--- src/rtl/tl_drain_reader.sv ---
// tl_drain_reader: receive-side drain engine. Issues round-robin single-cycle
// pops to four output FIFOs, captures each popped word onto one tagged,
// valid-qualified stream, and keeps per-channel word counters readable via
// a req/idx handshake.
// Optional routing checker: define TL_DRAIN_CHECK_EN to build it. When it is
// undefined, err and err_ch are tied low.
module tl_drain_reader #(
    parameter int DATA_W = 10,
    parameter int CNT_W  = 5
) (
    input  logic              clk,
    input  logic              reset,
    input  logic              enable,
    input  logic              clear,
    input  logic              empty0,
    input  logic              empty1,
    input  logic              empty2,
    input  logic              empty3,
    input  logic [DATA_W-1:0] data_in0,
    input  logic [DATA_W-1:0] data_in1,
    input  logic [DATA_W-1:0] data_in2,
    input  logic [DATA_W-1:0] data_in3,
    output logic              pop0,
    output logic              pop1,
    output logic              pop2,
    output logic              pop3,
    output logic [DATA_W-1:0] data_out,
    output logic              data_valid,
    output logic [1:0]        data_ch,
    input  logic              req,
    input  logic [1:0]        idx,
    output logic [CNT_W-1:0]  contador,
    output logic              valid,
    output logic              err,
    output logic [1:0]        err_ch
);

    typedef enum logic [1:0] {
        IDLE  = 2'd0,
        RUN   = 2'd1,
        DRAIN = 2'd2
    } state_t;

    state_t            state;
    state_t            state_nxt;

    logic [3:0]        empty_v;
    logic [DATA_W-1:0] data_in_v [4];

    logic [3:0]        pop_p0;
    logic [3:0]        pop_nxt;
    logic [1:0]        ptr;
    logic [3:0]        eligible;
    logic              grant_vld;
    logic [1:0]        grant_ch;
    logic              issue;

    logic              vld_p1;
    logic [1:0]        ch_p1;
    logic [DATA_W-1:0] word_p1;

    logic [CNT_W-1:0]  count [4];

    assign empty_v      = {empty3, empty2, empty1, empty0};
    assign data_in_v[0] = data_in0;
    assign data_in_v[1] = data_in1;
    assign data_in_v[2] = data_in2;
    assign data_in_v[3] = data_in3;
    assign {pop3, pop2, pop1, pop0} = pop_p0;

    // Word arriving this cycle from the channel popped last cycle
    assign word_p1 = data_in_v[ch_p1];

    // Round-robin pick: search starts one past the last granted channel
    // and wraps all the way round, so the last channel is checked last.
    function automatic logic [2:0] rr_pick(input logic [3:0] elig, input logic [1:0] last);
        logic [2:0] pick;
        logic [1:0] c;
        pick = 3'b000;
        for (int i = 1; i <= 4; i++) begin
            c = last + 2'(i);
            if (!pick[2] && elig[c]) begin
                pick = {1'b1, c};
            end
        end
        return pick;
    endfunction

    function automatic logic [1:0] onehot_ch(input logic [3:0] oh);
        logic [1:0] ch;
        ch = 2'd0;
        for (int k = 0; k < 4; k++) begin
            if (oh[k]) begin
                ch = 2'(k);
            end
        end
        return ch;
    endfunction

    // Arbitration: the channel popping right now is masked because its
    // empty flag does not yet reflect this pop.
    always_comb begin
        eligible              = ~empty_v & ~pop_p0;
        {grant_vld, grant_ch} = rr_pick(eligible, ptr);
    end

    // FSM next-state and pop decision
    always_comb begin
        state_nxt = state;
        issue     = 1'b0;
        pop_nxt   = 4'b0000;
        case (state)
            IDLE: begin
                if (enable) begin
                    state_nxt = RUN;
                end
            end
            RUN: begin
                if (!enable) begin
                    state_nxt = DRAIN;
                end else if (grant_vld) begin
                    issue   = 1'b1;
                    pop_nxt = 4'b0001 << grant_ch;
                end
            end
            DRAIN: begin
                if (enable) begin
                    state_nxt = RUN;
                end else if (!vld_p1) begin
                    state_nxt = IDLE;
                end
            end
            default: state_nxt = IDLE;
        endcase
    end

    // ---- stage p0: FSM state, registered pop strobes, round-robin pointer
    always_ff @(posedge clk or posedge reset) begin
        if (reset) begin
            state  <= IDLE;
            pop_p0 <= 4'b0000;
            ptr    <= 2'd3;
        end else begin
            state  <= state_nxt;
            pop_p0 <= pop_nxt;
            if (issue) begin
                ptr <= grant_ch;
            end
        end
    end

    // ---- stage p1: in-flight tag for the word the FIFO presents next cycle
    always_ff @(posedge clk or posedge reset) begin
        if (reset) begin
            vld_p1 <= 1'b0;
            ch_p1  <= 2'd0;
        end else begin
            vld_p1 <= |pop_p0;
            ch_p1  <= onehot_ch(pop_p0);
        end
    end

    // ---- stage p2: captured word onto the output stream
    always_ff @(posedge clk or posedge reset) begin
        if (reset) begin
            data_out   <= '0;
            data_ch    <= 2'd0;
            data_valid <= 1'b0;
        end else begin
            data_valid <= vld_p1;
            if (vld_p1) begin
                data_out <= word_p1;
                data_ch  <= ch_p1;
            end
        end
    end

    // Per-channel word counters; clear wins over a same-cycle capture
    always_ff @(posedge clk or posedge reset) begin
        if (reset) begin
            for (int k = 0; k < 4; k++) begin
                count[k] <= '0;
            end
        end else if (clear) begin
            for (int k = 0; k < 4; k++) begin
                count[k] <= '0;
            end
        end else if (vld_p1) begin
            count[ch_p1] <= count[ch_p1] + CNT_W'(1);
        end
    end

    // Counter read port: returns the value held in the request cycle
    always_ff @(posedge clk or posedge reset) begin
        if (reset) begin
            contador <= '0;
            valid    <= 1'b0;
        end else begin
            valid <= req;
            if (req) begin
                contador <= count[idx];
            end
        end
    end

`ifdef TL_DRAIN_CHECK_EN
    logic mismatch;

    assign mismatch = vld_p1 && (word_p1[DATA_W-1 -: 2] != ch_p1);

    // Sticky routing-error flag; err_ch keeps the first offending channel
    always_ff @(posedge clk or posedge reset) begin
        if (reset) begin
            err    <= 1'b0;
            err_ch <= 2'd0;
        end else if (clear) begin
            err <= 1'b0;
        end else if (mismatch) begin
            err <= 1'b1;
            if (!err) begin
                err_ch <= ch_p1;
            end
        end
    end
`else
    assign err    = 1'b0;
    assign err_ch = 2'd0;
`endif

endmodule

--- config.mk ---
export PLATFORM = asap7
export DESIGN_NAME = tl_drain_reader
export DESIGN_NICKNAME = d
export VERILOG_FILES = /design/src/rtl/tl_drain_reader.sv
export SDC_FILE = /design/constraint.sdc
export NUM_CORES = 1
export LEC_CHECK = 0
export ABC_CLOCK_PERIOD_IN_PS = 280
export BUFFER_PORTS_ARGS = -buffer_cell BUFx2_ASAP7_75t_R
export CAP_MARGIN = 20
export CORE_MARGIN = 0.75
export CORE_UTILIZATION = 40
export CORNER = TC
export DETAILED_ROUTE_END_ITERATION = 12
export HOLD_SLACK_MARGIN = 8.0
export PLACE_DENSITY = 0.66
export SLEW_MARGIN = 25
export SYNTH_ARGS = -nofsm -noshare
export SYNTH_HDL_FRONTEND = slang
export SYNTH_SLANG_ARGS = --single-unit
--- constraint.sdc ---
# times in ps, capacitances in fF
create_clock -name clk -period 280 [get_ports clk]
set_clock_uncertainty 20 [all_clocks]
set_input_delay 0 -clock clk [delete_from_list [all_inputs] [get_ports clk]]
set_output_delay 0 -clock clk [all_outputs]
set_load 1 [all_outputs]
# Word-level counts from Yosys, hierarchy flattened
# Cells that the tools add are included.
# W data, S select, Z words.
[classes] add_sub_neg=4 reduce_logical=11 bitwise=5 n_shift=1 n_mux=40 n_eq_ne=5 magnitude_cmp=7
[ops] op="$mux W20" count=2
[ops] op="$mux W5" count=5
[ops] op="$bmux W10 S2" count=1
[ops] op="$bmux W5 S2" count=2
[ops] op="$bwmux W20" count=1
[ops] op="$mux W10" count=2
[ops] op="$lt A2 B3 Y1 const B" count=4
[ops] op="$mux W2" count=6
[ops] op="$mux W3" count=4
[ops] op="$mux W4" count=3
[ops] op="$demux W5 S2" count=1
[ops] op="$bmux W1 S2" count=4
[ops] op="$mux W1" count=8
[ops] op="$not A4 Y4" count=2
[ops] op="$ge A3 B3 Y1 const B" count=2
[ops] op="$not A2 Y3" count=2
[ops] op="$pmux W2 S3" count=1
[ops] op="$add A5 B1 Y5 const B" count=1
[ops] op="$add A2 B2 Y2 const B" count=2
[ops] op="$and A4 B4 Y4" count=1
[ops] op="$logic_and A1 B1 Y1" count=4
[ops] op="$ne A2 B2 Y1 const B" count=2
[ops] op="$reduce_or A4 Y1" count=1
[ops] op="$shl A1 B2 Y4 const A" count=1
[ops] op="other kinds (9)" count=11
[totals] register_bits=50 out_inout_bits=26 word_cells=87

# Logic depth before layout (Yosys ltp)
[depth] word_depth=18 depth_mapped=7 mapped_depth_nobuf=5

# Worst setup path before layout
# No wires, ideal clock.
[synth_path] path_type="flip-flop to flip-flop" start="register ch_p1[0]" end="register count[4] (netlist bit)" slack_ps=11.6 required_time_ps=238.8 path_buffers=2 arrival_ps=227.1 stages_incl_launch_ff=8 path_cell_list="DFFASRHQNx1 > BUFx6f > INVx4 > BUFx6f > AOI211x1 > OA222x2 > NAND2x2 > AO221x1"
[synth_via] elab_chain_cells=8 elab_cells_between_ends=13 cone_classes="1 x add/sub; 2 x order compare; 8 x mux; 1 x bitwise; 1 x reduce/logical"
[synth_rtl] element="start, declared" line_no="59" source="logic [1:0] ch_p1;"
[synth_rtl] element="start signal, assigned" line_no="159" source="ch_p1 <= onehot_ch(pop_p0);"
[synth_rtl] element="$not A2 Y3 (implied by the code) (*)" line_no="189" source="count[ch_p1] <= count[ch_p1] + CNT_W'(1);"
[synth_rtl] element="$bmux W5 S2, or another cell as far along" line_no="189"
[synth_rtl] element="$mux W5 (implied by the code) / $logic_and A1 B1 Y1 (equally long branches)" line_no="189"
[synth_rtl] element="$mux W5 (implied by the code)" line_no="189"
[synth_rtl] element="$add A5 B1 Y5 / $demux W5 S2 (equally long branches)" line_no="189"
[synth_rtl] element="$bwmux W20 (*)" line_no="189"
[synth_rtl] element="$mux W20 (*)" line_no="188" source="end else if (vld_p1) begin"
[synth_rtl] element="$mux W20 (*)" line_no="184" source="end else if (clear) begin"
[synth_rtl] element="end signal, assigned by index" line_no="189"
[synth_rtl] element="end, declared" line_no="62" source="logic [CNT_W-1:0] count [4];"
# Every way passes the cells marked *; elsewhere a longest branch is shown, timed or not. The select of a mux whose other input is x is not followed.
# A chain may end at the register's enable or synchronous reset.

# Worst setup path in the final report
[layout_path] start="register ch_p1[0]" end="register count[2] (netlist bit)"
# Same word-level chain as after synthesis.

==> impl_metrics.tcl <==
set metrics [dict create \
    outcome "finished, violations left" \
    violations "setup timing" \
    core.rowCount 39 \
    cellLeakagePower_nw 49.0 \
    grt_pass1_wl_mm 1.80 \
    async_flop_share_pct 100 \
    post-synth-top-area-cell "DFFASRHQNx1_ASAP7_75t_R" \
    ant_nets 0 \
    reg2reg_depth 6 \
    critical_path_capture_point_type "flip-flop" \
    m2Wirelength_um 393 \
    hold_viol 0 \
    tritoncts "done" \
    synth.cells.most_frequent "56 x INVx1_ASAP7_75t_R, 50 x DFFASRHQNx1_ASAP7_75t_R, 34 x AND2x2_ASAP7_75t_R, 34 x AO21x1_ASAP7_75t_R, 21 x NAND2x1_ASAP7_75t_R" \
    clock_transition_time_at_the_flip_flop_clock_pins_of_the_worst_setup_and_hold_paths_ps 45 \
    cap_viol_max_count 0 \
    globalplace.congestion 0.556 \
    nets 650 \
    relSlewSlack_pct 62.3 \
    worst_hold_startpoint "idx[0]" \
    start_util_pct 40.6 \
    post_synth_instance_area_um2 45.3 \
    slew_violations 0 \
    worst-setup-path-type "reg2reg" \
    max_slew.worst_pin.slew_ps 121 \
    grt_overflow_total 0 \
    yosysMostFrequentCell "INVx1_ASAP7_75t_R" \
    timing.reg2reg.setup_slack_ps -8 \
    clkLatencyLatePin_ps 58 \
    cts.root.buffer_cell "BUFx2_ASAP7_75t_R" \
    min_path_cells 6 \
    route.vias.total 4237 \
    grt_setup_unrepaired "true" \
    track_usage_pct 9.24 \
    largest_net_degree_at_the_start_of_global_routing 27 \
    timing.critical_path.fanout_max 14 \
    worst_ir_drop_vdd_v 0.00598 \
    min-delay-path-class "in2reg" \
    die_height_um 12.1 \
    dpl.hpwl_um 753 \
    timing.final.crit_share_pct 103 \
    final.hold.worst_slack_ps 10.8 \
    report.final.setup_viol 13 \
    vias_per_cell 6.27 \
    critical_path.startpoint_type "flip-flop" \
    drc 0 \
    critical_path.reg2reg.startpoint "ch_p1[0]" \
    design.die.area_um2 147 \
    max_clock_freq_mhz 3470 \
    yosys.cell_types.count 35 \
    finalWorstSetupSlack_ps -8.30 \
    grt_pass1_vias 3897 \
    io_pins 77 \
    area_growth_syn_to_layout_pct 47.4 \
    dr_wl_m4_um 83 \
    finalWirelength_mm 1.15 \
    detail_route_m3_wl_um 633 \
    clock_path_buffers 2 \
    p_per_area_mw_per_mm2 10400 \
    cts_inserted_buffers 5 \
    power_mw 0.696 \
    drive_above_1_share_pct 53.8 \
    yosys-top-cells-area "DFFASRHQNx1_ASAP7_75t_R 42%, AND2x2_ASAP7_75t_R 6.6%, AO21x1_ASAP7_75t_R 6.6%" \
    synthesis.instances 324 \
    synth_area_per_cell_um2 0.140 \
    fin_crit_ps 288 \
    ys.flop_type "DFFASRHQNx1_ASAP7_75t_R" \
    final_setup_tns_ps -66.7 \
    whs_endpoint "contador[2]" \
    die_width_um 12.1 \
    yosysTopAreaCellShare_pct 41.9 \
    required_ps 297 \
    routed_len_inst_um 1.70 \
    place_worst_setup_slack_ps -0.0630 \
    critical_r2r_capture "count[2]" \
    seq_area_frac_synth_pct 41.9 \
    io_buffer_count 73 \
    ys.warnings.count 1 \
    drtIter0Drc 89 \
    worst_ep_arrival_time_ps 305 \
    h-tree-depth 2 \
    layout.core_utilization_pct 59.9 \
    flip_flop_and_latch_count_after_synthesis 50 \
    core-area_um2 111 \
    antenna_diode_count 0 \
    clock_sink_count 50 \
    first_pass_iters 4 \
]
==> metrics by stage <==
stage	cell area, um2	cells
floorplan	47.5	375
global placement	55.5	528
detailed placement	55.5	528
CTS	64.3	644
global route	66.7	676
finish	66.7	676
==> worst max path at each step <==
| stage | startpoint | to | slack (ps) | cells past startpoint |
|---|---|---|---|---|
| floorplan | ch_p1[0] | count[4] | 12 | 7 |
| global placement | ch_p1[0] | count[2] | 1 | 6 |
| detailed placement | ch_p1[0] | count[13] | -0.06 | 6 |
| CTS | ch_p1[0] | count[19] | -7 | 6 |
| global route | ch_p1[0] | count[2] | -15 | 6 |
| finish | ch_p1[0] | count[2] | -8 | 6 |
==> power by group <==
part	switching [mW]	leakage, nW	internal (mW)
clock	0.0633	0.580	0.0303
combinational	0.176	40.6	0.199
sequential	0.0227	7.78	0.205
==> layer usage <==
metal | track usage (%) | vias to the layer above | part of all wire (%)
M1 | - | 1623 | -
M2 | 19.4 | 2286 | 34
M3 | 20.5 | 263 | 55
M4 | 2.02 | 65 | 7.2
M5 | 2.79 | 0 | 3.1
M6 | 0 | 0 | 0
M7 | 0 | - | 0
==> cells in the final DEF (no fill, tap or decap), types with 2 or more instances in the layout <==
cell,Yosys,final
AO21x1_ASAP7_75t_R,34,33
OAI22x1_ASAP7_75t_R,10,10
OA211x2_ASAP7_75t_R,12,12
AO211x2_ASAP7_75t_R,6,6
AO32x1_ASAP7_75t_R,7,7
XNOR2x2_ASAP7_75t_R,2,2
AND2x2_ASAP7_75t_R,34,31
OAI21x1_ASAP7_75t_R,2,2
AO222x2_ASAP7_75t_R,11,11
AO221x1_ASAP7_75t_R,4,4
NAND2x2_ASAP7_75t_R,1,2
TIEHIx1_ASAP7_75t_R,1,50
INVx1_ASAP7_75t_R,56,55
AO22x1_ASAP7_75t_R,3,3
BUFx3_ASAP7_75t_R,3,21
DFFASRHQNx1_ASAP7_75t_R,50,50
AND4x1_ASAP7_75t_R,5,5
BUFx2_ASAP7_75t_R,11,215
NAND2x1_ASAP7_75t_R,21,20
AOI211x1_ASAP7_75t_R,6,6
BUFx6f_ASAP7_75t_R,3,3
AOI21x1_ASAP7_75t_R,5,5
TIELOx1_ASAP7_75t_R,1,3
AND3x1_ASAP7_75t_R,7,7
OA21x2_ASAP7_75t_R,7,7
NOR2x1_ASAP7_75t_R,6,6
AND2x4_ASAP7_75t_R,1,4
OR3x1_ASAP7_75t_R,7,7
==> cell families after synthesis <==
family | count (synthesis) | synth area share (%)
XOR/XNOR | 2 | 0.708
other | 2 | 0.193
AO/OA/AOI/OAI | 110 | 31.1
buffers and inverters | 75 | 9.11
AND/OR/NAND/NOR | 85 | 17.0
flip-flops | 50 | 41.9
==> flip-flops by register name (all words and copies together), names as in the netlist <==
| name | flops |
|---|---|
| count | 20 |
| data_out | 10 |
| contador | 5 |
| pop_p0 | 4 |
| ch_p1 | 2 |
| data_ch | 2 |
| ptr | 2 |
| state | 2 |
| data_valid | 1 |
| valid | 1 |
| vld_p1 | 1 |
==> worst max-delay path, cell delays in order, from the launching register on <==
cell and delay (ps):
DFFASRHQNx1_ASAP7_75t_R 75, BUFx6f_ASAP7_75t_R 31, INVx8_ASAP7_75t_R 15, AO211x2_ASAP7_75t_R 32
AO22x1_ASAP7_75t_R 27, XNOR2x2_ASAP7_75t_R 45, OAI22x1_ASAP7_75t_R 20
==> layout make-up <==
class	instances	area (um2)
clock buffer	6	0.539
fill	556	44.7
timing repair buffer	234	17.6
inverter	58	2.70
sequential	50	19.0
tap	78	2.27
tie	53	2.32
multi-input combinational	197	22.4
==> repair_timing <==
action	in CTS	in global routing
cloned	1	0
gates resized for setup	8	1
endpoints found under the hold margin	94	10
pin swaps	7	2
setup endpoints to repair	12	22
hold buffers	108	29
setup buffers	1	3
Note: power is estimated with default switching activity, not from simulation.
